The PDK used here is ASAP7 with modified .lib files: the timing, capacitance and power values were changed, while the .lef, .gds and wire RC files are unchanged. All results below are for the modified .lib, and differ from what the original PDK gives.

===== src/rtl/memory_bridge_if.sv =====
// Signal bundle between the CPU data port, RAM, framebuffer and keyboard and the memory bridge.
// "slave" is the bridge side; "master" is the surrounding system (CPU, memories, keyboard).
interface memory_bridge_if;
  logic [14:0] addressM;
  logic [15:0] outM;
  logic        writeM;
  logic [15:0] inM;
  logic [13:0] ram_addr;
  logic [15:0] ram_wdata;
  logic        ram_we;
  logic [15:0] ram_rdata;
  logic        fb_valid;
  logic        fb_ready;
  logic [12:0] fb_addr;
  logic [15:0] fb_wdata;
  logic [15:0] fb_rdata;
  logic        kbd_strobe;
  logic [15:0] kbd_code;
  logic        screen_overflow;
  logic        bad_access;

  modport slave (
    input  addressM, outM, writeM, ram_rdata, fb_ready, fb_rdata, kbd_strobe, kbd_code,
    output inM, ram_addr, ram_wdata, ram_we, fb_valid, fb_addr, fb_wdata,
           screen_overflow, bad_access
  );

  modport master (
    output addressM, outM, writeM, ram_rdata, fb_ready, fb_rdata, kbd_strobe, kbd_code,
    input  inM, ram_addr, ram_wdata, ram_we, fb_valid, fb_addr, fb_wdata,
           screen_overflow, bad_access
  );
endinterface


===== src/rtl/memory_bridge.sv =====
// Hack data-memory stage: decodes RAM/screen/keyboard, answers reads combinationally and
// buffers screen writes in a FIFO drained to the framebuffer over valid/ready.
module memory_bridge #(
  parameter int unsigned FIFO_DEPTH = 4,
  parameter bit          FWD_EN     = 1'b1
) (
  input logic            clk,
  input logic            reset_n,
  memory_bridge_if.slave bus
);
  localparam int unsigned PtrW = (FIFO_DEPTH > 1) ? $clog2(FIFO_DEPTH) : 1;
  localparam int unsigned CntW = PtrW + 1;
  localparam logic [CntW-1:0] Full = CntW'(FIFO_DEPTH);

  logic is_ram, is_scr, is_kbd, is_bad;
  assign is_ram = ~bus.addressM[14];
  assign is_scr = (bus.addressM[14:13] == 2'b10);
  assign is_kbd = (bus.addressM == 15'h6000);
  assign is_bad = (bus.addressM[14:13] == 2'b11) & ~is_kbd;

  logic [12:0]     addr_q [FIFO_DEPTH];
  logic [15:0]     data_q [FIFO_DEPTH];
  logic [PtrW-1:0] wr_ptr_q, rd_ptr_q;
  logic [CntW-1:0] count_q, count_d;
  logic            ovf_q, bad_q;
  logic [15:0]     kbd_q;

  logic fb_valid, push_req, push, pop;
  assign fb_valid = (count_q != '0);
  assign pop      = fb_valid & bus.fb_ready;
  assign push_req = bus.writeM & is_scr;
  // A full FIFO still accepts when the head leaves on the same edge.
  assign push     = push_req & ((count_q != Full) | pop);

  always_comb begin
    count_d = count_q;
    unique case ({push, pop})
      2'b10:   count_d = count_q + 1'b1;
      2'b01:   count_d = count_q - 1'b1;
      default: count_d = count_q;
    endcase
  end

  always_ff @(posedge clk or negedge reset_n) begin
    if (!reset_n) begin
      wr_ptr_q <= '0;
      rd_ptr_q <= '0;
      count_q  <= '0;
      ovf_q    <= 1'b0;
      bad_q    <= 1'b0;
      kbd_q    <= '0;
    end else begin
      if (push) wr_ptr_q <= wr_ptr_q + 1'b1;
      if (pop)  rd_ptr_q <= rd_ptr_q + 1'b1;
      count_q <= count_d;
      if (push_req & ~push) ovf_q <= 1'b1;
      bad_q <= is_bad;
      if (bus.kbd_strobe) kbd_q <= bus.kbd_code;
    end
  end

  // Payload storage needs no reset; occupancy is tracked by count_q.
  always_ff @(posedge clk) begin
    if (push) begin
      addr_q[wr_ptr_q] <= bus.addressM[12:0];
      data_q[wr_ptr_q] <= bus.outM;
    end
  end

  // Scan oldest to newest so the newest matching entry wins.
  logic            fwd_hit;
  logic [15:0]     fwd_data;
  logic [PtrW-1:0] idx;
  always_comb begin
    fwd_hit  = 1'b0;
    fwd_data = '0;
    idx      = '0;
    for (int unsigned i = 0; i < FIFO_DEPTH; i++) begin
      idx = rd_ptr_q + PtrW'(i);
      if ((CntW'(i) < count_q) && (addr_q[idx] == bus.addressM[12:0])) begin
        fwd_hit  = 1'b1;
        fwd_data = data_q[idx];
      end
    end
  end

  always_comb begin
    bus.inM = '0;
    if (is_ram) begin
      bus.inM = bus.ram_rdata;
    end else if (is_scr) begin
      bus.inM = (FWD_EN && fwd_hit) ? fwd_data : bus.fb_rdata;
    end else if (is_kbd) begin
      bus.inM = kbd_q;
    end
  end

  assign bus.ram_addr        = bus.addressM[13:0];
  assign bus.ram_wdata       = bus.outM;
  assign bus.ram_we          = bus.writeM & is_ram;
  assign bus.fb_valid        = fb_valid;
  assign bus.fb_addr         = addr_q[rd_ptr_q];
  assign bus.fb_wdata        = data_q[rd_ptr_q];
  assign bus.screen_overflow = ovf_q;
  assign bus.bad_access      = bad_q;
endmodule


===== src/flat_wrapper.sv =====
// flat-port wrapper written by rule: the top's interface ports become plain ports
module memory_bridge_flat 
#(
  parameter int unsigned FIFO_DEPTH = 4,
  parameter bit          FWD_EN     = 1'b1
)
  (clk, reset_n, bus_addressM, bus_outM, bus_writeM, bus_ram_rdata, bus_fb_ready, bus_fb_rdata, bus_kbd_strobe, bus_kbd_code, bus_inM, bus_ram_addr, bus_ram_wdata, bus_ram_we, bus_fb_valid, bus_fb_addr, bus_fb_wdata, bus_screen_overflow, bus_bad_access);
  memory_bridge_if bus_i ();
  input logic clk;
  input logic reset_n;
  input wire logic [$bits(bus_i.addressM)-1:0] bus_addressM;
  input wire logic [$bits(bus_i.outM)-1:0] bus_outM;
  input wire logic [$bits(bus_i.writeM)-1:0] bus_writeM;
  input wire logic [$bits(bus_i.ram_rdata)-1:0] bus_ram_rdata;
  input wire logic [$bits(bus_i.fb_ready)-1:0] bus_fb_ready;
  input wire logic [$bits(bus_i.fb_rdata)-1:0] bus_fb_rdata;
  input wire logic [$bits(bus_i.kbd_strobe)-1:0] bus_kbd_strobe;
  input wire logic [$bits(bus_i.kbd_code)-1:0] bus_kbd_code;
  output wire logic [$bits(bus_i.inM)-1:0] bus_inM;
  output wire logic [$bits(bus_i.ram_addr)-1:0] bus_ram_addr;
  output wire logic [$bits(bus_i.ram_wdata)-1:0] bus_ram_wdata;
  output wire logic [$bits(bus_i.ram_we)-1:0] bus_ram_we;
  output wire logic [$bits(bus_i.fb_valid)-1:0] bus_fb_valid;
  output wire logic [$bits(bus_i.fb_addr)-1:0] bus_fb_addr;
  output wire logic [$bits(bus_i.fb_wdata)-1:0] bus_fb_wdata;
  output wire logic [$bits(bus_i.screen_overflow)-1:0] bus_screen_overflow;
  output wire logic [$bits(bus_i.bad_access)-1:0] bus_bad_access;
  assign bus_i.addressM = bus_addressM;
  assign bus_i.outM = bus_outM;
  assign bus_i.writeM = bus_writeM;
  assign bus_i.ram_rdata = bus_ram_rdata;
  assign bus_i.fb_ready = bus_fb_ready;
  assign bus_i.fb_rdata = bus_fb_rdata;
  assign bus_i.kbd_strobe = bus_kbd_strobe;
  assign bus_i.kbd_code = bus_kbd_code;
  assign bus_inM = bus_i.inM;
  assign bus_ram_addr = bus_i.ram_addr;
  assign bus_ram_wdata = bus_i.ram_wdata;
  assign bus_ram_we = bus_i.ram_we;
  assign bus_fb_valid = bus_i.fb_valid;
  assign bus_fb_addr = bus_i.fb_addr;
  assign bus_fb_wdata = bus_i.fb_wdata;
  assign bus_screen_overflow = bus_i.screen_overflow;
  assign bus_bad_access = bus_i.bad_access;
  memory_bridge #(.FIFO_DEPTH(FIFO_DEPTH), .FWD_EN(FWD_EN)) u_core (.clk(clk), .reset_n(reset_n), .bus(bus_i));
endmodule

===== config.mk =====
export PLATFORM = asap7
export DESIGN_NAME = memory_bridge_flat
export DESIGN_NICKNAME = d
export VERILOG_FILES = /design/src/rtl/memory_bridge_if.sv /design/src/rtl/memory_bridge.sv /design/src/flat_wrapper.sv
export SDC_FILE = /design/constraint.sdc
export NUM_CORES = 1
export LEC_CHECK = 0
export BC_NLDM_LIB_FILES = /design/modified/asap7sc7p5t_AO_RVT_FF_nldm_211120.lib /design/modified/asap7sc7p5t_INVBUF_RVT_FF_nldm_220122.lib /design/modified/asap7sc7p5t_OA_RVT_FF_nldm_211120.lib /design/modified/asap7sc7p5t_SIMPLE_RVT_FF_nldm_211120.lib /design/modified/asap7sc7p5t_SEQ_RVT_FF_nldm_220123.lib
export BUFFER_PORTS_ARGS = -buffer_cell BUFx2_ASAP7_75t_R
export CAP_MARGIN = 40
export CORE_MARGIN = 1.2
export CORE_UTILIZATION = 30
export CORNER = BC
export CTS_CLUSTER_DIAMETER = 30
export DETAILED_ROUTE_END_ITERATION = 8
export PLACE_DENSITY = 0.59
export SLEW_MARGIN = 20
export SYNTH_ARGS = -nofsm -noshare
export SYNTH_HDL_FRONTEND = slang
export SYNTH_SLANG_ARGS = --single-unit

===== constraint.sdc =====
# times in ps, capacitances in fF
create_clock -name clk -period 900 [get_ports clk]
set_clock_uncertainty 15 [all_clocks]
set_input_delay 45 -clock clk [delete_from_list [all_inputs] [get_ports clk]]
set_output_delay 45 -clock clk [all_outputs]
set_load 2 [all_outputs]

===== asap7_excerpts/config.mk =====
# Some lines of asap7/config.mk
# The design's config.mk overrides what is set with ?=.
export DONT_USE_CELLS          = *x1p*_ASAP7* *xp*_ASAP7*
export DONT_USE_CELLS          += SDF* ICG*
export PLACE_DENSITY ?= 0.60
export MIN_ROUTING_LAYER       ?= M2
export MIN_CLK_ROUTING_LAYER   ?= M4
export MAX_ROUTING_LAYER       ?= M7

===== asap7_excerpts/tech.lef =====
# Some lines of asap7/lef/asap7_tech_1x_201209.lef
LAYER M1
  TYPE ROUTING ;
  DIRECTION VERTICAL ;
  PITCH 0.036 ;
  WIDTH 0.018 ;
END M1
LAYER M2
  TYPE ROUTING ;
  DIRECTION HORIZONTAL ;
  WIDTH 0.018 ;
  PITCH 0.045 0.036 ;
END M2
LAYER M3
  TYPE ROUTING ;
  DIRECTION VERTICAL ;
  PITCH 0.036 ;
  WIDTH 0.018 ;
END M3
LAYER M4
  TYPE ROUTING ;
  DIRECTION HORIZONTAL ;
  PITCH 0.048 ;
  WIDTH 0.024 ;
END M4
LAYER M5
  TYPE ROUTING ;
  DIRECTION VERTICAL ;
  PITCH 0.048 ;
  WIDTH 0.024 ;
END M5
LAYER M6
  TYPE ROUTING ;
  DIRECTION HORIZONTAL ;
  PITCH 0.064 ;
  WIDTH 0.032 ;
END M6
LAYER M7
  TYPE ROUTING ;
  DIRECTION VERTICAL ;
  PITCH 0.064 ;
  WIDTH 0.032 ;
  TYPE ROUTING ;
  DIRECTION VERTICAL ;
END M7
# Some lines of asap7/lef/asap7sc7p5t_28_R_1x_220121a.lef
SITE asap7sc7p5t
  CLASS CORE ;
  SIZE 0.054 BY 0.270 ;
END asap7sc7p5t

===== asap7_excerpts/setRC.tcl =====
# Some lines of asap7/setRC.tcl
# kohm/um and fF/um, for estimates until the routed wires are extracted.
set_layer_rc -layer M2 -resistance 4.62311E-02 -capacitance 1.84542E-01
set_layer_rc -layer M3 -resistance 3.63251E-02 -capacitance 1.53955E-01
set_layer_rc -layer M4 -resistance 2.03083E-02 -capacitance 1.89434E-01
set_layer_rc -layer M5 -resistance 1.93005E-02 -capacitance 1.71593E-01
set_layer_rc -layer M6 -resistance 1.18619E-02 -capacitance 1.76146E-01
set_layer_rc -layer M7 -resistance 1.25311E-02 -capacitance 1.47030E-01
set_wire_rc -signal -resistance 3.23151E-02 -capacitance 1.73323E-01
set_wire_rc -clock -resistance 5.13971E-02 -capacitance 1.44549E-01

===== asap7_excerpts/modified/cells.lib =====
/* Modified .lib (not the original ASAP7 values) */
/* Excerpt of the modified library that the flow read. It holds, for a selection of cell families,
   the type with the most instances after synthesis (run 1). Some cells of the worst setup path
   after layout (run 1) are included. Some of that path's arcs have their delay table, with only the
   index points near the path's slews and loads. Of an arc's conditions, only those that set its
   delay on the path are kept. Further tables are examples, with their first few index points only.
   Units and nominal conditions, the same in each file, are given once. Everything else is left out.
   */
/* /design/modified/asap7sc7p5t_AO_RVT_FF_nldm_211120.lib (modified) */
library (asap7sc7p5t_AO_RVT_FF_nldm_211120) {
  delay_model : table_lookup;
  capacitive_load_unit (1,ff);
  leakage_power_unit : "1pW";
  time_unit : "1ps";
  voltage_unit : "1V";
  input_threshold_pct_fall : 50;
  input_threshold_pct_rise : 50;
  nom_voltage : 0.77;
  output_threshold_pct_fall : 50;
  output_threshold_pct_rise : 50;
  slew_lower_threshold_pct_fall : 10;
  slew_lower_threshold_pct_rise : 10;
  slew_upper_threshold_pct_fall : 90;
  slew_upper_threshold_pct_rise : 90;
  lu_table_template (delay_template_7x7_x1) {
    variable_1 : input_net_transition;
    variable_2 : total_output_net_capacitance;
  }
  power_lut_template (power_template_7x7_x1) {
    variable_1 : input_transition_time;
    variable_2 : total_output_net_capacitance;
  }
  cell (AO21x1_ASAP7_75t_R) {
    area : 0.08748;
    leakage_power () {
      value : 132.044;
    }
    pin (Y) {
      direction : output;
      function : "(A1 * A2) + (B)";
      max_capacitance : 46.08;
      timing () {
        related_pin : "B";
        timing_sense : positive_unate;
        timing_type : combinational;
        when : "(!A1 * A2)";
        cell_fall (delay_template_7x7_x1) {
          index_1 ("10, 20");
          index_2 ("0.72, 1.44");
          values ( \
            "13.2026, 14.994", \
            "14.9152, 16.7245" \
          );
        }
      }
      internal_power () {
        related_pin : "B";
        when : "(!A1 * !A2)";
        rise_power (power_template_7x7_x1) {
          index_1 ("5, 10, 20");
          index_2 ("0.72, 1.44");
          values ( \
            "0.0784747, 0.0821665", \
            "0.0747067, 0.0777445", \
            "0.0725004, 0.0752541" \
          );
        }
      }
    }
    pin (A1) {
      direction : input;
      capacitance : 0.700609;
      rise_capacitance : 0.700609;
      fall_capacitance : 0.691105;
    }
    pin (A2) {
      direction : input;
      capacitance : 0.716615;
      rise_capacitance : 0.716615;
      fall_capacitance : 0.716421;
    }
    pin (B) {
      direction : input;
      capacitance : 0.716943;
      rise_capacitance : 0.708304;
      fall_capacitance : 0.716943;
    }
  }
}
/* /design/modified/asap7sc7p5t_INVBUF_RVT_FF_nldm_220122.lib (modified) */
library (asap7sc7p5t_INVBUF_RVT_FF_nldm_211120) {
  lu_table_template (delay_template_7x7_x1) {
    variable_1 : input_net_transition;
    variable_2 : total_output_net_capacitance;
  }
  cell (BUFx10_ASAP7_75t_R) {
    area : 0.20412;
    pin (Y) {
      direction : output;
      function : "A";
      max_capacitance : 368.64;
      timing () {
        related_pin : "A";
        timing_sense : positive_unate;
        timing_type : combinational;
        cell_fall (delay_template_7x7_x1) {
          index_1 ("40, 80, 160");
          index_2 ("11.52, 23.04");
          values ( \
            "41.1568, 46.3692", \
            "52.6439, 58.1594", \
            "68.5349, 74.508" \
          );
        }
      }
    }
    pin (A) {
      direction : input;
      capacitance : 1.30869;
      rise_capacitance : 1.30713;
      fall_capacitance : 1.30869;
    }
  }
  cell (BUFx16f_ASAP7_75t_R) {
    area : 0.32076;
    pin (Y) {
      direction : output;
      function : "A";
      max_capacitance : 737.28;
      timing () {
        related_pin : "A";
        timing_sense : positive_unate;
        timing_type : combinational;
        cell_rise (delay_template_7x7_x1) {
          index_1 ("40, 80, 160, 320");
          index_2 ("46.08, 92.16, 184.32");
          values ( \
            "44.4401, 57.52, 83.1634", \
            "52.353, 65.465, 91.2071", \
            "62.6286, 75.6747, 101.349", \
            "74.9473, 88.4654, 114.076" \
          );
        }
      }
    }
    pin (A) {
      direction : input;
      capacitance : 2.54555;
      rise_capacitance : 2.54519;
      fall_capacitance : 2.54555;
    }
  }
  cell (BUFx2_ASAP7_75t_R) {
    area : 0.0729;
    leakage_power () {
      value : 159.171;
    }
    pin (Y) {
      direction : output;
      function : "A";
      max_capacitance : 92.16;
    }
    pin (A) {
      direction : input;
      capacitance : 0.565501;
      rise_capacitance : 0.565501;
      fall_capacitance : 0.565172;
    }
  }
  cell (INVx1_ASAP7_75t_R) {
    area : 0.04374;
    leakage_power () {
      value : 42.4011;
    }
    pin (Y) {
      direction : output;
      function : "!A";
      max_capacitance : 46.08;
      timing () {
        related_pin : "A";
        timing_sense : negative_unate;
        timing_type : combinational;
        cell_rise (delay_template_7x7_x1) {
          index_1 ("5, 10, 20");
          index_2 ("0.72, 1.44, 2.88");
          values ( \
            "5.09658, 7.03448, 10.8292", \
            "6.54694, 8.68469, 12.4623", \
            "8.59948, 11.4391, 15.9136" \
          );
        }
      }
    }
    pin (A) {
      direction : input;
      capacitance : 0.799948;
      rise_capacitance : 0.799903;
      fall_capacitance : 0.799948;
    }
  }
}
/* /design/modified/asap7sc7p5t_OA_RVT_FF_nldm_211120.lib (modified) */
library (asap7sc7p5t_OA_RVT_FF_nldm_211120) {
  lu_table_template (delay_template_7x7_x1) {
    variable_1 : input_net_transition;
    variable_2 : total_output_net_capacitance;
  }
  cell (OA211x2_ASAP7_75t_R) {
    area : 0.11664;
    leakage_power () {
      value : 240.615;
    }
    pin (Y) {
      direction : output;
      function : "(A1 * B * C) + (A2 * B * C)";
      max_capacitance : 92.16;
      timing () {
        related_pin : "B";
        timing_sense : positive_unate;
        timing_type : combinational;
        when : "(A1 * A2 * C)";
        cell_fall (delay_template_7x7_x1) {
          index_1 ("20, 40, 80");
          index_2 ("1.44, 2.88, 5.76");
          values ( \
            "28.1624, 30.8406, 35.105", \
            "34.6353, 37.2834, 41.5427", \
            "45.2753, 48.1278, 52.5954" \
          );
        }
      }
    }
    pin (A1) {
      direction : input;
      capacitance : 0.735986;
      rise_capacitance : 0.729829;
      fall_capacitance : 0.735986;
    }
    pin (A2) {
      direction : input;
      capacitance : 0.77577;
      rise_capacitance : 0.775291;
      fall_capacitance : 0.77577;
    }
    pin (B) {
      direction : input;
      capacitance : 0.594343;
      rise_capacitance : 0.594343;
      fall_capacitance : 0.585196;
    }
    pin (C) {
      direction : input;
      capacitance : 0.608275;
      rise_capacitance : 0.608275;
      fall_capacitance : 0.597233;
    }
  }
}
/* /design/modified/asap7sc7p5t_SIMPLE_RVT_FF_nldm_211120.lib (modified) */
library (asap7sc7p5t_SIMPLE_RVT_FF_nldm_250407) {
  lu_table_template (delay_template_7x7) {
    variable_1 : input_net_transition;
    variable_2 : total_output_net_capacitance;
  }
  power_lut_template (power_template_7x7) {
    variable_1 : input_transition_time;
    variable_2 : total_output_net_capacitance;
  }
  cell (AND2x2_ASAP7_75t_R) {
    area : 0.08748;
    cell_leakage_power : 116.979;
    leakage_power () {
      value : 116.979;
    }
    pin (Y) {
      direction : output;
      function : "(A * B)";
      max_capacitance : 92.16;
      timing () {
        related_pin : "A";
        timing_sense : positive_unate;
        timing_type : combinational;
        cell_rise (delay_template_7x7) {
          index_1 ("5, 10");
          index_2 ("1.44, 2.88");
          values ( \
            "13.0472, 15.2813", \
            "13.9181, 16.15" \
          );
        }
      }
    }
    pin (A) {
      direction : input;
      capacitance : 0.689943;
      rise_capacitance : 0.689943;
      fall_capacitance : 0.676168;
    }
    pin (B) {
      direction : input;
      capacitance : 0.703953;
      rise_capacitance : 0.70289;
      fall_capacitance : 0.703953;
    }
  }
  cell (NAND2x1_ASAP7_75t_R) {
    area : 0.08748;
    cell_leakage_power : 92.739;
    leakage_power () {
      value : 92.739;
    }
    pin (Y) {
      direction : output;
      function : "(!A) + (!B)";
      max_capacitance : 46.08;
      timing () {
        related_pin : "B";
        timing_sense : negative_unate;
        timing_type : combinational;
        cell_fall (delay_template_7x7) {
          index_1 ("80, 160");
          index_2 ("1.44, 2.88");
          values ( \
            "17.651, 25.8798", \
            "20.3549, 31.2157" \
          );
        }
      }
    }
    pin (A) {
      direction : input;
      capacitance : 1.07898;
      rise_capacitance : 1.07898;
      fall_capacitance : 1.04531;
    }
    pin (B) {
      direction : input;
      capacitance : 1.08055;
      rise_capacitance : 1.07894;
      fall_capacitance : 1.08055;
    }
  }
  cell (NOR2x1_ASAP7_75t_R) {
    area : 0.08748;
    cell_leakage_power : 95.8744;
    leakage_power () {
      value : 95.8744;
    }
    pin (Y) {
      direction : output;
      function : "(!A * !B)";
      max_capacitance : 46.08;
      timing () {
        related_pin : "A";
        timing_sense : negative_unate;
        timing_type : combinational;
        cell_rise (delay_template_7x7) {
          index_1 ("5, 10, 20");
          index_2 ("0.72, 1.44, 2.88");
          values ( \
            "8.10003, 10.3552, 14.766", \
            "9.55497, 11.8821, 16.315", \
            "11.4294, 14.204, 19.1297" \
          );
        }
      }
      internal_power () {
        related_pin : "B";
        rise_power (power_template_7x7) {
          index_1 ("5, 10");
          index_2 ("0.72, 1.44, 2.88");
          values ( \
            "0.477877, 0.488921, 0.497803", \
            "0.465598, 0.474757, 0.486827" \
          );
        }
      }
    }
    pin (A) {
      direction : input;
      capacitance : 1.25286;
      rise_capacitance : 1.21066;
      fall_capacitance : 1.25286;
    }
    pin (B) {
      direction : input;
      capacitance : 1.26982;
      rise_capacitance : 1.26982;
      fall_capacitance : 1.26756;
    }
  }
  cell (OR2x2_ASAP7_75t_R) {
    area : 0.08748;
    cell_leakage_power : 162.334;
    leakage_power () {
      value : 162.334;
    }
    pin (Y) {
      direction : output;
      function : "(A) + (B)";
      max_capacitance : 92.16;
    }
    pin (A) {
      direction : input;
      capacitance : 0.729131;
      rise_capacitance : 0.713119;
      fall_capacitance : 0.729131;
    }
    pin (B) {
      direction : input;
      capacitance : 0.726493;
      rise_capacitance : 0.726493;
      fall_capacitance : 0.725768;
    }
  }
  cell (OR5x1_ASAP7_75t_R) {
    area : 0.11664;
    pin (Y) {
      direction : output;
      function : "(A) + (B) + (C) + (D) + (E)";
      max_capacitance : 46.08;
      timing () {
        related_pin : "E";
        timing_sense : positive_unate;
        timing_type : combinational;
        cell_fall (delay_template_7x7) {
          index_1 ("5, 10");
          index_2 ("11.52, 23.04");
          values ( \
            "74.4201, 106.615", \
            "75.4027, 107.594" \
          );
        }
      }
    }
    pin (A) {
      direction : input;
      capacitance : 0.720522;
      rise_capacitance : 0.720522;
      fall_capacitance : 0.718104;
    }
    pin (B) {
      direction : input;
      capacitance : 0.663547;
      rise_capacitance : 0.649077;
      fall_capacitance : 0.663547;
    }
    pin (C) {
      direction : input;
      capacitance : 0.661002;
      rise_capacitance : 0.645829;
      fall_capacitance : 0.661002;
    }
    pin (D) {
      direction : input;
      capacitance : 0.661518;
      rise_capacitance : 0.645166;
      fall_capacitance : 0.661518;
    }
    pin (E) {
      direction : input;
      capacitance : 0.713294;
      rise_capacitance : 0.695902;
      fall_capacitance : 0.713294;
    }
  }
  cell (TIEHIx1_ASAP7_75t_R) {
    area : 0.04374;
    cell_leakage_power : 1.01187;
    leakage_power () {
      value : 1.01187;
    }
    pin (H) {
      direction : output;
      function : "1";
    }
  }
  cell (XNOR2x2_ASAP7_75t_R) {
    area : 0.16038;
    cell_leakage_power : 174.432;
    leakage_power () {
      value : 174.432;
    }
    pin (Y) {
      direction : output;
      function : "(A * B) + (!A * !B)";
      max_capacitance : 92.16;
      timing () {
        related_pin : "A";
        timing_sense : non_unate;
        timing_type : combinational;
        cell_rise (delay_template_7x7) {
          index_1 ("5, 10, 20");
          index_2 ("1.44, 2.88");
          values ( \
            "16.5882, 18.4022", \
            "17.5126, 19.3308", \
            "19.1303, 20.9462" \
          );
        }
      }
    }
    pin (A) {
      direction : input;
      capacitance : 1.20129;
      rise_capacitance : 1.19417;
      fall_capacitance : 1.20129;
    }
    pin (B) {
      direction : input;
      capacitance : 1.12592;
      rise_capacitance : 1.12592;
      fall_capacitance : 1.01922;
    }
  }
}
/* /design/modified/asap7sc7p5t_SEQ_RVT_FF_nldm_220123.lib (modified) */
library (asap7sc7p5t_SEQ_RVT_FF_nldm_220123) {
  lu_table_template (delay_template_7x7) {
    variable_1 : input_net_transition;
    variable_2 : total_output_net_capacitance;
  }
  power_lut_template (passive_power_template_7x1) {
    variable_1 : input_transition_time;
  }
  cell (DFFASRHQNx1_ASAP7_75t_R) {
    area : 0.37908;
    pin (QN) {
      direction : output;
      function : "IQN";
      max_capacitance : 46.08;
      timing () {
        related_pin : "CLK";
        timing_sense : non_unate;
        timing_type : rising_edge;
        cell_rise (delay_template_7x7) {
          index_1 ("5, 10, 20");
          index_2 ("1.44, 2.88, 5.76, 11.52");
          values ( \
            "52.2138, 59.734, 72.2186, 93.4559", \
            "54.1813, 61.7051, 74.1871, 95.4721", \
            "57.6749, 65.198, 77.6839, 98.9609" \
          );
        }
      }
    }
    pin (CLK) {
      direction : input;
      capacitance : 0.493089;
      rise_capacitance : 0.493089;
      fall_capacitance : 0.492899;
    }
    pin (D) {
      direction : input;
      capacitance : 0.61096;
      rise_capacitance : 0.61096;
      fall_capacitance : 0.608101;
    }
    pin (RESETN) {
      direction : input;
      capacitance : 0.786851;
      rise_capacitance : 0.786851;
      fall_capacitance : 0.784297;
    }
    pin (SETN) {
      direction : input;
      capacitance : 1.14117;
      rise_capacitance : 1.13887;
      fall_capacitance : 1.14117;
    }
    ff (IQN,IQNN) {
      clear : "!SETN";
      clocked_on : "CLK";
      next_state : "!D";
      preset : "!RESETN";
    }
  }
  cell (DFFHQNx1_ASAP7_75t_R) {
    area : 0.2916;
    leakage_power () {
      value : 253.173;
    }
    pin (QN) {
      direction : output;
      function : "IQN";
      max_capacitance : 46.08;
    }
    pin (CLK) {
      direction : input;
      capacitance : 0.51157;
      rise_capacitance : 0.5071;
      fall_capacitance : 0.51157;
      internal_power () {
        when : "(!D * !QN)";
        fall_power (passive_power_template_7x1) {
          index_1 ("5, 10");
          values ( \
            "0.854027, 0.847134" \
          );
        }
      }
    }
    pin (D) {
      direction : input;
      capacitance : 0.608923;
      rise_capacitance : 0.608923;
      fall_capacitance : 0.606871;
    }
    ff (IQN,IQNN) {
      clocked_on : "CLK";
      next_state : "!D";
    }
  }
}

(results with the modified .lib)
### Yosys cells after proc, flatten, opt, wreduce, memory -nomap -nowiden

Memories as Yosys holds them, arrays and structs flattened.
Index checks and enable logic that the tools add are counted.
W data, S select, Z words.

* register bits: 25
* RAM bits: 116
* input port bits: 84
* output and inout bits: 79
* logic and storage cells: 59
* memories kept: 2

* add/subtract/negate cells: 6
* $lt $le $gt $ge: 4
* eq/ne operators: 10
* multiplexer cells: 15
* bitwise logic cells: 10
* reduce and logical (&&, ||, !) cells: 6

Memories
* u_core.data_q: words 4, bits a word 16, read ports 4, clocked after memory_dff 0, write ports 1, line memory_bridge.sv:22 `logic [15:0] data_q [FIFO_DEPTH];`
* u_core.addr_q: words 4, bits a word 13, read ports 4, clocked after memory_dff 0, write ports 1, line memory_bridge.sv:21 `logic [12:0] addr_q [FIFO_DEPTH];`

Operators by type and width (count)
* $mux W16: 8
* $eq A13 B13 Y1: 4
* $eq A15 B15 Y1 const B: 1
* $and A1 B1 Y1: 6
* $eq A2 B2 Y1 const B: 3
* $lt A1 B3 Y1 const A: 2
* $lt A2 B3 Y1 const A: 2
* $mux W1: 6
* $pmux W3 S2: 1
* $add A2 B1 Y2 const B: 2
* $add A2 B2 Y2 const B: 2
* $logic_and A1 B1 Y1: 4
* $add A3 B1 Y3 const B: 1
* $ne A3 B3 Y1 const B: 1
* $not A1 Y1: 3
* $reduce_bool A3 Y1: 1
* $sub A3 B1 Y3 const B: 1
* $eq A2 B1 Y1 const B: 1
* $reduce_bool A2 Y1: 1
* $or A1 B1 Y1: 1

### Logic depth before layout (Yosys ltp)

Gate-level depths: netlist (run 1).
An unclocked memory read counts as a cell.

* word-level depth: 10
* gate-level depth with buffers: 13
* gate-level depth less buffers: 9

### Worst setup path before layout (run 1)

No wires, ideal clock.

* path type: register to output
* start: reg u_core.rd_ptr_q[0]
* end: out bus_inM[10]
* arrival: 368.7 ps
* data required time: 840.0 ps
* path slack: 471.3 ps
* stages on the path, launching flop included: 13
* path buffers: 3
* path through: DFFASRHQNx1 > BUFx6f > BUFx12f > NAND2x2 > OAI21x1 > NAND2x1 > AOI21x1 > OR5x1 > OR4x2 > BUFx3 > AO21x1 > OA211x2 > OA22x2

* cells in the longest elaborated chain, start to end: 10
* elaborated cells between the ends (all ways): 24
* those cells by class: 3 x add/sub; 4 x eq/ne; 11 x mux; 4 x reduce/logical; 2 x memory

RTL lines
* start, declared: line memory_bridge.sv:23 `logic [PtrW-1:0] wr_ptr_q, rd_ptr_q;`
* start signal, assigned: line memory_bridge.sv:54 `if (pop) rd_ptr_q <= rd_ptr_q + 1'b1;`
* $add A2 B1 Y2 or $mem_v2 Z4 W13 (tied branches)
* $mem_v2 Z4 W13 or $eq A13 B13 Y1 (tied branches)
* $eq A13 B13 Y1 or $logic_and A1 B1 Y1 (tied branches): line memory_bridge.sv:80 `if ((CntW'(i) < count_q) && (addr_q[idx] == bus.addressM[12:0])) begin`
* $logic_and A1 B1 Y1 (tied with other cells): line memory_bridge.sv:80
* $mux W16 or $mux W1 (tied branches) (3 in a row): line memory_bridge.sv:80
* $mux W16 *: line memory_bridge.sv:92 `bus.inM = (FWD_EN && fwd_hit) ? fwd_data : bus.fb_rdata;`
* $mux W16 *: line memory_bridge.sv:91 `end else if (is_scr) begin`
* $mux W16 *: line memory_bridge.sv:89 `if (is_ram) begin`
* end, declared: line flat_wrapper.sv:19 `output wire logic [$bits(bus_i.inM)-1:0] bus_inM;`

Every way passes the cells marked *; elsewhere a longest branch is shown, timed or not.

### Final worst setup path (run 1)

* start: reg u_core.rd_ptr_q[0]
* end: out bus_inM[12]

The elaborated chain is that of the path after synthesis.

### The excerpt's cells in the synthesized netlist (run 1)

Cells by type
* AO21x1: count 285, total area 24.932 um2
* NOR2x1: count 160, total area 13.997 um2
* BUFx2: count 124, total area 9.040 um2
* DFFHQNx1: count 116, total area 33.826 um2
* NAND2x1: count 100, total area 8.748 um2
* AND2x2: count 90, total area 7.873 um2
* INVx1: count 68, total area 2.974 um2
* OA211x2: count 63, total area 7.348 um2
* XNOR2x2: count 37, total area 5.934 um2
* OR2x2: count 29, total area 2.537 um2
* DFFASRHQNx1: count 25, total area 9.477 um2
* OR5x1: count 7, total area 0.816 um2
* TIEHIx1: count 1, total area 0.044 um2
* other types (32): count 266, total area 35.079 um2
* all cells: count 1371, total area 162.625 um2

### Slew, load and delay along the final worst setup path (run 1)

Loads are pin plus wire capacitance. Wire resistance can move a delay away from a plain table lookup.

* path type: register to output
* clock arrival at the launching flip-flop: 87.1 ps

Arc by arc
* DFFASRHQNx1: arc CLK -> QN, edges rise -> rise, wire delay to the input 0.0 ps, input slew 15.5 ps, load capacitance 3.01 fF, arc delay 64.1 ps, arrival at the output 151.2 ps
* BUFx6f: arc A -> Y, edges rise -> rise, wire delay to the input 0.2 ps, input slew 36.7 ps, load capacitance 90.09 fF, arc delay 61.4 ps, arrival at the output 212.8 ps
* BUFx6f: arc A -> Y, edges rise -> rise, wire delay to the input 12.7 ps, input slew 159.8 ps, load capacitance 37.59 fF, arc delay 58.6 ps, arrival at the output 284.1 ps
* BUFx16f: arc A -> Y, edges rise -> rise, wire delay to the input 15.5 ps, input slew 82.5 ps, load capacitance 49.05 fF, arc delay 43.9 ps, arrival at the output 343.5 ps
* NAND2x1: arc B -> Y, edges rise -> fall, wire delay to the input 29.0 ps, input slew 98.8 ps, load capacitance 1.63 fF, arc delay 19.4 ps, arrival at the output 392.0 ps
* OA211x2: arc B -> Y, edges fall -> fall, wire delay to the input 0.1 ps, input slew 30.1 ps, load capacitance 2.39 fF, arc delay 33.2 ps, arrival at the output 425.2 ps
* OR3x1: arc C -> Y, edges fall -> fall, wire delay to the input 0.1 ps, input slew 18.1 ps, load capacitance 0.70 fF, arc delay 25.9 ps, arrival at the output 451.2 ps
* AO221x1: arc B2 -> Y, edges fall -> fall, wire delay to the input 0.1 ps, input slew 10.9 ps, load capacitance 2.53 fF, arc delay 21.9 ps, arrival at the output 473.1 ps
* AO21x1: arc B -> Y, edges fall -> fall, wire delay to the input 0.3 ps, input slew 17.6 ps, load capacitance 0.96 fF, arc delay 15.1 ps, arrival at the output 488.5 ps
* OR5x1: arc E -> Y, edges fall -> fall, wire delay to the input 0.1 ps, input slew 7.1 ps, load capacitance 14.29 fF, arc delay 78.5 ps, arrival at the output 567.1 ps
* BUFx10: arc A -> Y, edges fall -> fall, wire delay to the input 9.0 ps, input slew 102.8 ps, load capacitance 13.86 fF, arc delay 57.2 ps, arrival at the output 633.2 ps
* AO31x2: arc A3 -> Y, edges fall -> fall, wire delay to the input 4.8 ps, input slew 28.1 ps, load capacitance 0.81 fF, arc delay 15.4 ps, arrival at the output 653.5 ps
* OA211x2: arc A2 -> Y, edges fall -> fall, wire delay to the input 0.1 ps, input slew 5.2 ps, load capacitance 0.96 fF, arc delay 19.9 ps, arrival at the output 673.4 ps
* OA22x2: arc B2 -> Y, edges fall -> fall, wire delay to the input 0.1 ps, input slew 10.5 ps, load capacitance 0.81 fF, arc delay 17.9 ps, arrival at the output 691.3 ps
* BUFx2: arc A -> Y, edges fall -> fall, wire delay to the input 0.1 ps, input slew 7.4 ps, load capacitance 2.19 fF, arc delay 21.8 ps, arrival at the output 713.3 ps

* arrival: 713.5 ps
* data required time: 840.0 ps
* path slack: 126.5 ps

(results with the modified .lib)
==> results.md, run 1 <==
* Final setup vio count at 0
* Post-DP HPWL at 3.212 mm
* Top FF cell, synth: DFFHQNx1
* Post-synthesis average cell area at 0.1186 sq um
* Status: finished clean
* Max-Cap Viols at 0
* Initial DRC count at 280
* PD cells at 12520 nW/um^2
* Total number of vias at 13260
* M4 routed WL at 450 um
* Clk pin slew, worst setup/hold paths at 16 ps
* CP Max Fanout at 90
* Die H at 25.68 um
* Placement row count at 85
* Synthesized area at 162.6 sq um
* Synth Instances at 1371
* Ratio of cells with drive above 1 in the final layout at 43.54%
* Vias in the first global route at 11770
* Maximum vdd drop at 3.615 mV
* Period utilization at 85.94%
* Number of diodes at 0
* Drt total wl at 4.500 mm
* Kind of critical path: reg -> out
* Internal at 1365 uW
* Initial Util at 30.52%
* Crit path launch: u_core.rd_ptr_q[0]
* CP startpoint kind: flip-flop
* First-pass GRT wire length at 6.651 mm
* Psw at 1026 uW
* Sw frac at 42.89%
* Hold Fails Final Rpt at 0
* Worst R2R End: u_core.addr_q[3][0]
* Clock share of power at 12.8%
* CTS tree: built
* M3 wire len at 2.082 mm
* Yosys cell types at 45
* Area delta synth->final at 17.41%
* Die width at 25.68 um
* Via density at 7.450
* RSZ-0062 raised after global routing: no
* Crit path to: bus_inM[12]
* Worst slew pin tran at 260.8 ps
* Reg2Reg Setup Slack at 506 ps
* Tot Pwr at 2391 uW
* M2 Routed Length at 1.859 mm
* Share of power burned in registers at 26.5%
* Worst hold path class: in -> reg
* Setup tns final at 0 ps
* DR top layer: M5
* Synth Warn # at 1
* R2r worst-path depth at 9
* IO buf count at 162
* CTS Buf Count at 17
* Async set-reset flop share out of synthesis at 17.73%
* Clock sink count at 141
* Crit path DAT at 713 ps
* Final ANT Viol Nets at 0
* Setup bufs post-CTS at 0
* Post-synth top area share at 20.80%
* Largest net degree at the start of global routing at 92
* FF-to-FF Start: u_core.count_q[0]
* Core Area at 532.9 sq um
* Part of the power in combinational logic at 60.7%
* P_leak at 0.1971 uW
* Synthesized flop and latch total at 141
* Synth area leaders: DFFHQNx1 (21%), AO21x1 (15%), NOR2x1 (8.6%)
* Congestion Overflow GR at 0
* H-tree depth at 4
* First drt pass iteration count at 4
* Fmax at 1293 MHz
* Die area at 659.6 sq um
* Slew Limit Fails at 0
* Period minus WS final at 773.5 ps
* Critical Path Sink Type: primary output
* Clk buf depth at 2
* Register area share after synthesis at 26.63%
* Total Routing Usage GR at 8.028%
* Post-synth top area cell: DFFHQNx1
* Clock Tree Root: BUFx8
* # DRC at 0
* Wire length per cell at 2.528 um
* Worst-Skew Late Latency at 87 ps
* Final #Nets at 1681
* Worst EP required at 840 ps
* # IOs at 163
* Worst rel slew slack at 18.50%
* Placer's final routability congestion estimate at 0.5600
[placed cells by master, fill, tap and decap left out, types with 29 or more instances in the layout]
cell type | netlist | layout
BUFx2 | 124 | 317
AO21x1 | 285 | 285
NOR2x1 | 160 | 160
DFFHQNx1 | 116 | 116
NAND2x1 | 100 | 100
AND2x2 | 90 | 90
INVx1 | 68 | 68
OA211x2 | 63 | 63
OA21x2 | 48 | 48
XNOR2x2 | 37 | 37
OR2x2 | 29 | 29
[synthesized netlist by cell type, types with 4 or more instances]
master,count
AO21x1,285
INVx1,68
XOR2x2,17
OR4x1,5
OA21x2,48
OAI21x1,8
AND3x1,19
OA22x2,19
DFFASRHQNx1,25
BUFx3,13
DFFHQNx1,116
AO31x2,16
BUFx4f,6
BUFx2,124
NOR3x1,7
NAND2x1,100
OA211x2,63
XNOR2x2,37
NOR2x1,160
BUFx6f,4
OR3x1,11
AOI211x1,8
AND2x2,90
OR5x1,7
AOI21x1,13
AO211x2,7
OR2x2,29
AO221x1,21
AND5x1,17
OAI22x1,5
[area by class of cell]
class                   instances  area [sq um]
clock inverters                 8        0.5686
inverters                      70         3.091
fillers                      2496         342.0
well taps                     170         4.957
multi-input cells            1010         104.4
flip-flops and latches        141         43.30
clock buffers                  24         6.692
repair buffers                332         26.84
tie cells                      25         1.094
[how the worst min path moves through the flow]
stage / from / to / slack, ps / depth (start not counted)
2_1_floorplan: reset_n / u_core.bus.bad_access / 8 / 0
3_3_place_gp: u_core.bus.screen_overflow / u_core.bus.screen_overflow / 35 / 1
3_5_place_dp: u_core.bus.screen_overflow / u_core.bus.screen_overflow / 36 / 1
4_1_cts: bus_addressM[6] / u_core.addr_q[3][6] / 0.2 / 3
5_1_grt: bus_addressM[6] / u_core.addr_q[3][6] / 0.1 / 3
6_report: bus_addressM[6] / u_core.addr_q[3][6] / 3 / 3
[power by group through the flow]
stage	Clock, uW	Combinational, uW	Sequential [uW]
floorplan	0	1250	626
global placement	0	1400	644
detailed placement	0	1410	643
CTS	309	1440	634
global route	318	1510	642
finish	305	1450	634
[stage by stage]
stage	worst slack [ps]	std cells	hold WS [ps]	area (sq um)	utilization [%]
6_report	126.5	1780	2.734	190.9	35.83
5_1_grt	108.8	1780	0.1075	190.9	35.83
4_1_cts	136.3	1776	0.2039	189.9	35.63
3_5_place_dp	231.2	1591	35.86	171.5	32.18
3_3_place_gp	240.5	1584	35.44	169.4	31.79
2_1_floorplan	471.3	1395	8.195	163.7	-
[what timing repair did]
action,in CTS,in global routing
gates resized for setup,0,0
endpoints found under the setup margin,0,0
hold buffers,153,0
endpoints found under the hold margin,161,0
[cells by family after synthesis]
family	synth area share, %
AO/OA/AOI/OAI	33.75
buffers and inverters	9.172
AND/OR/NAND/NOR	25.09
flip-flops	26.63
XOR/XNOR	5.325
other	0.02690
[routing by layer]
layer | GRT usage, % | vias to the layer above
M6 | 0 | 0
M3 | 15.46 | 780
M4 | 2.702 | 96
M2 | 18.98 | 7239
M7 | 0 | -
M1 | - | 5146
M5 | 1.927 | 0
[sequential cells by signal, indices dropped and copies added, names as in the netlist]
signal,flops
u_core.addr_q,52
u_core.wr_ptr_q,2
u_core.bus.screen_overflow,1
u_core.kbd_q,16
u_core.rd_ptr_q,2
u_core.bus.bad_access,1
u_core.count_q,3
u_core.data_q,64
[critical path: stages, from the launching register on]
cell,delay (ps)
DFFASRHQNx1,64
BUFx6f,61
BUFx6f,59
BUFx16f,44
NAND2x1,19
OA211x2,33
OR3x1,26
AO221x1,22
AO21x1,15
OR5x1,78
BUFx10,57
AO31x2,15
OA211x2,20
OA22x2,18
BUFx2,22
Power figures use the tool's default switching activity.
==> inputs of run 2 (changes only) <==
==> constraint.sdc (replaced) <==
# times in ps, capacitances in fF
create_clock -name clk -period 900 [get_ports clk]
set_clock_uncertainty 15 [all_clocks]
set_input_delay 270 -clock clk [delete_from_list [all_inputs] [get_ports clk]]
set_output_delay 270 -clock clk [all_outputs]
set_load 2 [all_outputs]
(results with the modified .lib)
==> results.md, run 2 (synthesis results as in run 1) <==
* CTS Buf Count at 17 (unchanged)
* Fin Hold WS at 34.34 ps (+31.61 ps)
* Ratio of cells with drive above 1 in the final layout at 38.28% (-5.3 points)
* Placement row count at 85 (unchanged)
* IO buf count at 162 (unchanged)
* Wire length per cell at 2.769 um (+9.5%)
* Slowest CP cell: OR5x1
* Vias in the first global route at 11360 (-3.5%)
* Most common cell after layout, fill and taps aside: AO21x1
* Total number of vias at 12790 (-3.6%)
* Worst EP required at 615 ps (-225 ps)
* Placer's final routability congestion estimate at 0.5803 (+3.6%)
* CTS tree: built
* Clock sink count at 141 (unchanged)
* RSZ-0062 raised after global routing: no
* H-tree depth at 4 (unchanged)
* Resize count post-CTS at 0 (unchanged)
* M4 routed WL at 470 um (+4.4%)
* Post-CTS Hold Buffers at 0 (-100%)
* Biggest register: u_core.data_q
* First-pass GRT wire length at 6.665 mm (+0.21%)
* Crit path DAT at 586 ps (-127 ps)
* P_leak at 0.1879 uW (-4.7%)
* Clk buf depth at 2 (unchanged)
* Period utilization at 96.81% (+11 points)
* Critical Path Sink Type: primary output
* CP startpoint kind: primary input
* Max reg flops at 64 (unchanged)
* Setup bufs post-CTS at 0 (unchanged)
* Clk pin slew, worst setup/hold paths at 15 ps (about the same)
* Crit-path cells: BUFx2 > NOR2x1 > OA211x2 > AO21x1 > AO221x1 > AO21x1 > OR5x1 > BUFx6f > AND4x2 > AO221x1 > OA22x2 > BUFx2
* Bufs and invs on worst path at 3 (-2)
* Via density at 7.770 (+4.3%)
* Core Area at 532.9 sq um (unchanged)
* Worst slew pin tran at 195.6 ps (-65.18 ps)
* M2 Routed Length at 1.892 mm (+1.8%)
* Number of diodes at 0 (unchanged)
* Drt total wl at 4.558 mm (+1.3%)
* Slew Limit Fails at 0 (unchanged)
* Final #Nets at 1547 (-8.0%)
* Slowest stage delay, CP at 41 ps (-37 ps)
* Die H at 25.68 um (unchanged)
* Top flop regs: u_core.data_q (64), u_core.addr_q (52), u_core.kbd_q (16)
* Final setup vio count at 0 (unchanged)
* Clock Tree Root: BUFx8
* Worst-Skew Late Latency at 91 ps (+4 ps)
* # DRC at 0 (unchanged)
* Maximum vdd drop at 3.821 mV (+5.7%)
* Kind of critical path: in -> out
* Worst rel slew slack at 38.87% (+20 points)
* Max-Cap Viols at 0 (unchanged)
* Worst hold path class: reg -> reg
* M3 wire len at 2.071 mm (-0.53%)
* # IOs at 163 (unchanged)
* Design Area, Final at 181.4 sq um (-5.0%)
* Post-DP HPWL at 3.372 mm (+5.0%)
* Most frequent cells in the layout: AO21x1 (285), BUFx2 (163), NOR2x1 (160)
* Congestion Overflow GR at 0 (unchanged)
* Die area at 659.6 sq um (unchanged)
* CP Max Fanout at 17 (-81%)
* Total Routing Usage GR at 8.198% (+0.17 points)
* Initial Util at 30.52% (unchanged)
* Period minus WS final at 871.3 ps (+97.79 ps)
* Fmax at 1148 MHz (-11%)
* Die width at 25.68 um (unchanged)
* Post-DP Area at 174.1 sq um (+1.5%)
* Critical path's top delay family: compound AO/OA/AOI/OAI gates
* Status: finished clean
* Largest net degree at the start of global routing at 81 (-12%)
* Area delta synth->final at 11.55%
* Initial DRC count at 306 (+9.3%)
* Hold Fails Final Rpt at 0 (unchanged)
* First drt pass iteration count at 4 (unchanged)
* Final ANT Viol Nets at 0 (unchanged)
* Setup tns final at 0 ps (unchanged)
* PD cells at 13030 nW/um^2 (+4.1%)
-- run 2: cell types whose count changed in the layout (fill, tap and decap cells not counted), sizes merged --
cell and delta:
BUF -137, INV +3
-- run 2: worst paths after layout --
kind,end,cells after the start,slack [ps],startpoint
max,bus_inM[13],12,29,bus_addressM[12]
max in group asynchronous,u_core.bus.screen_overflow,1,654,reset_n
min in group asynchronous,u_core.kbd_q[11],1,180,reset_n
max reg2reg,u_core.addr_q[0][10],8,530,u_core.count_q[0]
min reg2reg,u_core.bus.screen_overflow,1,34,u_core.bus.screen_overflow
min,u_core.bus.screen_overflow,1,34,u_core.bus.screen_overflow
-- run 2: layout make-up --
class | instances | area, sq um
multi-input combinational | 1010 | 104.4
tie | 25 | 1.094
fill | 2563 | 351.5
clock inverter | 11 | 0.8165
tap | 170 | 4.957
inverter | 70 | 3.091
clock buffer | 21 | 6.167
timing repair buffer | 198 | 17.58
sequential | 141 | 43.30
-- run 2: routing by layer --
layer / part of all wire, % / GRT usage [%]
M2: 42 / 19.31
M3: 45 / 15.38
M4: 10 / 3.129
M5: 2.7 / 2.221
M6: 0 / 0
M7: 0 / 0
-- run 2: per-stage QoR --
stage               power, uW  cells  util [%]  setup slack [ps]
CTS                      2359   1645     33.98             32.10
detailed placement       2060   1613     32.67             32.03
finish                   2364   1646     34.04             28.75
global route             2445   1646     34.04             17.33
floorplan                1874   1395         -             63.12
global placement         2044   1602     32.11             37.27
-- run 2: power by group --
group          leakage (uW)  switching (uW)  internal (uW)  total, uW
clock network        0.0121             118            182        300
logic                 0.141             782            648       1430
registers            0.0349             129            506        635
==> inputs of run 3 (changes only) <==
ABC_AREA = 1   (was default)
PLACE_DENSITY = 0.58   (was 0.59)
(results with the modified .lib)
==> results.md, run 3 <==
* Most frequent cell after synthesis: AO21x1
* IO buf count at 162 (unchanged)
* Top cells by count, synth: AO21x1 (282), NAND2x1 (257), NOR2x1 (199), AOI21x1 (188), INVx1 (134)
* Synthesized area at 191.6 sq um (+18%)
* Total Routing Usage GR at 8.088% (-0.11 points)
* Kind of critical path: reg -> out
* Status: finished clean
* First drt pass iteration count at 4 (unchanged)
* Synthesized flop and latch total at 141 (unchanged)
* Period utilization at 97.55% (+0.75 points)
* Part of the power in combinational logic at 64.6% (+4.1 points)
* GR peak layer: M3
* Biggest register: u_core.data_q
* Worst EP required at 615 ps (about the same)
* Worst rel slew slack at 35.79% (-3.1 points)
* Post-DP HPWL at 3.918 mm (+16%)
* CP startpoint kind: flip-flop
* CP Max Fanout at 55 (+38)
* Clock share of power at 12.2% (-0.5 points)
* Final #Nets at 1874 (+21%)
* H-tree depth at 4 (unchanged)
* Min-Delay Path Depth at 1 (unchanged)
* Critical Path Sink Type: primary output
* Clock Tree Root: BUFx8
* Async set-reset flop share out of synthesis at 17.73% (unchanged)
* Wire length per cell at 2.531 um (-8.6%)
* Initial Util at 30.26% (-0.26 points)
* Die width at 27.67 um (+7.8%)
* # DRC at 0 (unchanged)
* FF-to-FF Start: u_core.wr_ptr_q[1]
* Total number of vias at 15060 (+18%)
* Top flop regs: u_core.data_q (64), u_core.addr_q (52), u_core.kbd_q (16)
* Top FF cell, synth: DFFHQNx1
* Worst Hold End: u_core.bus.screen_overflow
* First-pass GRT wire length at 7.690 mm (+15%)
* Final setup vio count at 0 (unchanged)
* CTS tree: built
* Vias in the first global route at 13890 (+22%)
* Psw at 1405 uW (+37%)
* Setup bufs post-CTS at 0 (unchanged)
* Bufs and invs on worst path at 3 (unchanged)
* Setup tns final at 0 ps (unchanged)
* Clk buf depth at 2 (unchanged)
* Worst hold path class: reg -> reg
* Yosys cell types at 34 (-24%)
* Hold Fails Final Rpt at 0 (unchanged)
* M2 Use GR at 17.44% (-1.9 points)
* Resize count post-CTS at 0 (unchanged)
* Clock sink count at 141 (unchanged)
* Ratio of cells with drive above 1 in the final layout at 18.58% (-20 points)
* Area delta synth->final at 10.68%
* Tot Pwr at 2632 uW (+11%)
* Final ANT Viol Nets at 0 (unchanged)
* Via density at 7.397 (-4.8%)
* Share of power burned in registers at 23.2% (-3.7 points)
* Maximum vdd drop at 5.617 mV (+47%)
* Synth area leaders: DFFHQNx1 (18%), AO21x1 (13%), NAND2x1 (12%)
* P_leak at 0.1995 uW (+6.2%)
* Slowest stage delay, CP at 84 ps (+43 ps)
* Internal at 1227 uW (-8.2%)
* Worst slew pin tran at 205.5 ps (+9.839 ps)
* Post-synthesis average cell area at 0.1115 sq um (-6.0%)
* RSZ-0062 raised after global routing: no
* Register area share after synthesis at 22.60% (-4.0 points)
* Max reg flops at 64 (unchanged)
* Critical path's top delay family: buffers and inverters
* Fmax at 1139 MHz (-0.77%)
* Synth Instances at 1718 (+25%)
* Initial DRC count at 161 (-47%)
* Synth Warn # at 1 (unchanged)
* Reg2Reg Setup Slack at 386 ps (-144 ps)
* Period minus WS final at 878.0 ps (+6.726 ps)
* Sw frac at 53.39% (+9.9 points)
* Clk pin slew, worst setup/hold paths at 17 ps (+2 ps)
* Die area at 765.8 sq um (+16%)
* Die H at 27.67 um (+7.8%)
* R2r worst-path depth at 5 (-3)
* Crit-path cells: BUFx6f > BUFx6f > NAND2x1 > AO21x1 > AO21x1 > AOI21x1 > AND2x2 > AND2x2 > AOI22x1 > AO31x2 > AOI21x1 > OAI21x1 > BUFx2
* Crit path DAT at 593 ps (+7 ps)
* Core Area at 633.2 sq um (+19%)
* Worst R2R End: u_core.addr_q[0][12]
* Drt total wl at 5.154 mm (+13%)
* Post-synth top area cell: DFFHQNx1
* Most common cell after layout, fill and taps aside: AO21x1
* Most frequent cells in the layout: AO21x1 (282), NAND2x1 (257), NOR2x1 (199)
* PD cells at 12410 nW/um^2 (-4.8%)
* # IOs at 163 (unchanged)
* Min-delay src: u_core.bus.screen_overflow
* CTS Buf Count at 17 (unchanged)
* Worst-Skew Late Latency at 96 ps (+5 ps)
* M3 Track Usage GR at 17.48% (+2.1 points)
* Final-layout fill cell count at 3034 (+18%)
* Congestion Overflow GR at 0 (unchanged)
* Slowest CP cell: DFFASRHQNx1
* Largest net degree at the start of global routing at 65 (-20%)
* Placer's final routability congestion estimate at 0.5881 (+1.3%)
* Placement row count at 93 (+9.4%)
* Post-synth top area share at 17.65% (-3.1 points)
* Post-CTS Hold Buffers at 0 (unchanged)
* Number of diodes at 0 (unchanged)
* Max-Cap Viols at 0 (unchanged)
* Slew Limit Fails at 0 (unchanged)
* Grt M4 use at 2.107% (-1.0 points)
## run 3: cell types whose count changed in the layout (fill, tap and decap cells not counted), sizes merged, moves of 20 or more
cell | before | now
NOR2 | 160 | 200
AND2 | 90 | 38
OAI21 | 8 | 101
AOI21 | 13 | 188
OA211 | 63 | 0
INV | 81 | 143
AND3 | 19 | 71
XNOR2 | 37 | 1
NAND2 | 101 | 266
AOI22 | 3 | 42
OR2 | 29 | 0
AO221 | 21 | 1
## run 3: final cells by class
| class | count | area (sq um) | share of cell area [%] |
|---|---|---|---|
| Clock buffer | 17 | 5.307 | 2.502 |
| Clock inverter | 15 | 3.455 | 1.629 |
| Inverter | 136 | 6.051 | 2.853 |
| Multi-Input combinational cell | 1277 | 129.1 | 60.85 |
| Sequential cell | 141 | 43.30 | 20.42 |
| Tap cell | 233 | 6.794 | 3.203 |
| Tie cell | 25 | 1.094 | 0.5156 |
| Timing Repair Buffer | 192 | 17.03 | 8.029 |
## run 3: worst max-delay path by stage
stage                     depth (start not counted)     endpoint          startpoint  slack [ps]
final                                            13  bus_inM[13]  u_core.rd_ptr_q[0]          22
after global routing                             13  bus_inM[14]  u_core.rd_ptr_q[0]           6
after CTS                                        13  bus_inM[14]  u_core.rd_ptr_q[0]          40
after detailed placement                         12   bus_inM[4]     bus_addressM[7]          65
after global placement                           11  bus_inM[13]     bus_addressM[6]          66
after floorplan                                  10  bus_inM[10]    bus_addressM[12]         105
## run 3: routing by layer
| layer | up-vias | routed length (um) |
|---|---|---|
| M7 | - | 0 |
| M1 | 5832 | - |
| M6 | 0 | 0 |
| M2 | 8289 | 1893 |
| M4 | 133 | 420 |
| M3 | 805 | 2672 |
| M5 | 2 | 166 |
## run 3: power groups by stage
stage                     combinational (uW)  sequential [uW]  clock, uW
final                                   1700              611        320
after global routing                    1770              617        334
after CTS                               1700              612        323
after detailed placement                1700              622          0
after global placement                  1660              622          0
after floorplan                         1470              600          0
## run 3: worst reg2reg max path, stage by stage (launching register included)
cell	delay [ps]
DFFASRHQNx1	129
INVx1	101
OR3x2	119
BUFx3	93
NOR2x1	31
AO21x1	12
## run 3: kinds of logic after synthesis
group                  count (synthesis)  synth area share [%]
XOR/XNOR                               7                0.5859
buffers and inverters                299                 10.04
other                                  1               0.02283
AO/OA/AOI/OAI                        681                 39.09
AND/OR/NAND/NOR                      589                 27.66
flip-flops                           141                 22.60
## run 3: per-stage QoR
| stage | cell area, sq um | util [%] | setup WS [ps] | cells | hold slack, ps |
|---|---|---|---|---|---|
| after floorplan | 192.7 | - | 104.5 | 1742 | 31.77 |
| after global placement | 200.3 | 31.63 | 65.73 | 1994 | 34.08 |
| after detailed placement | 203.3 | 32.11 | 65.17 | 2004 | 34.21 |
| after CTS | 212.1 | 33.49 | 39.59 | 2036 | 34.41 |
| after global routing | 212.1 | 33.49 | 5.902 | 2036 | 34.94 |
| final | 212.1 | 33.49 | 22.02 | 2036 | 34.01 |
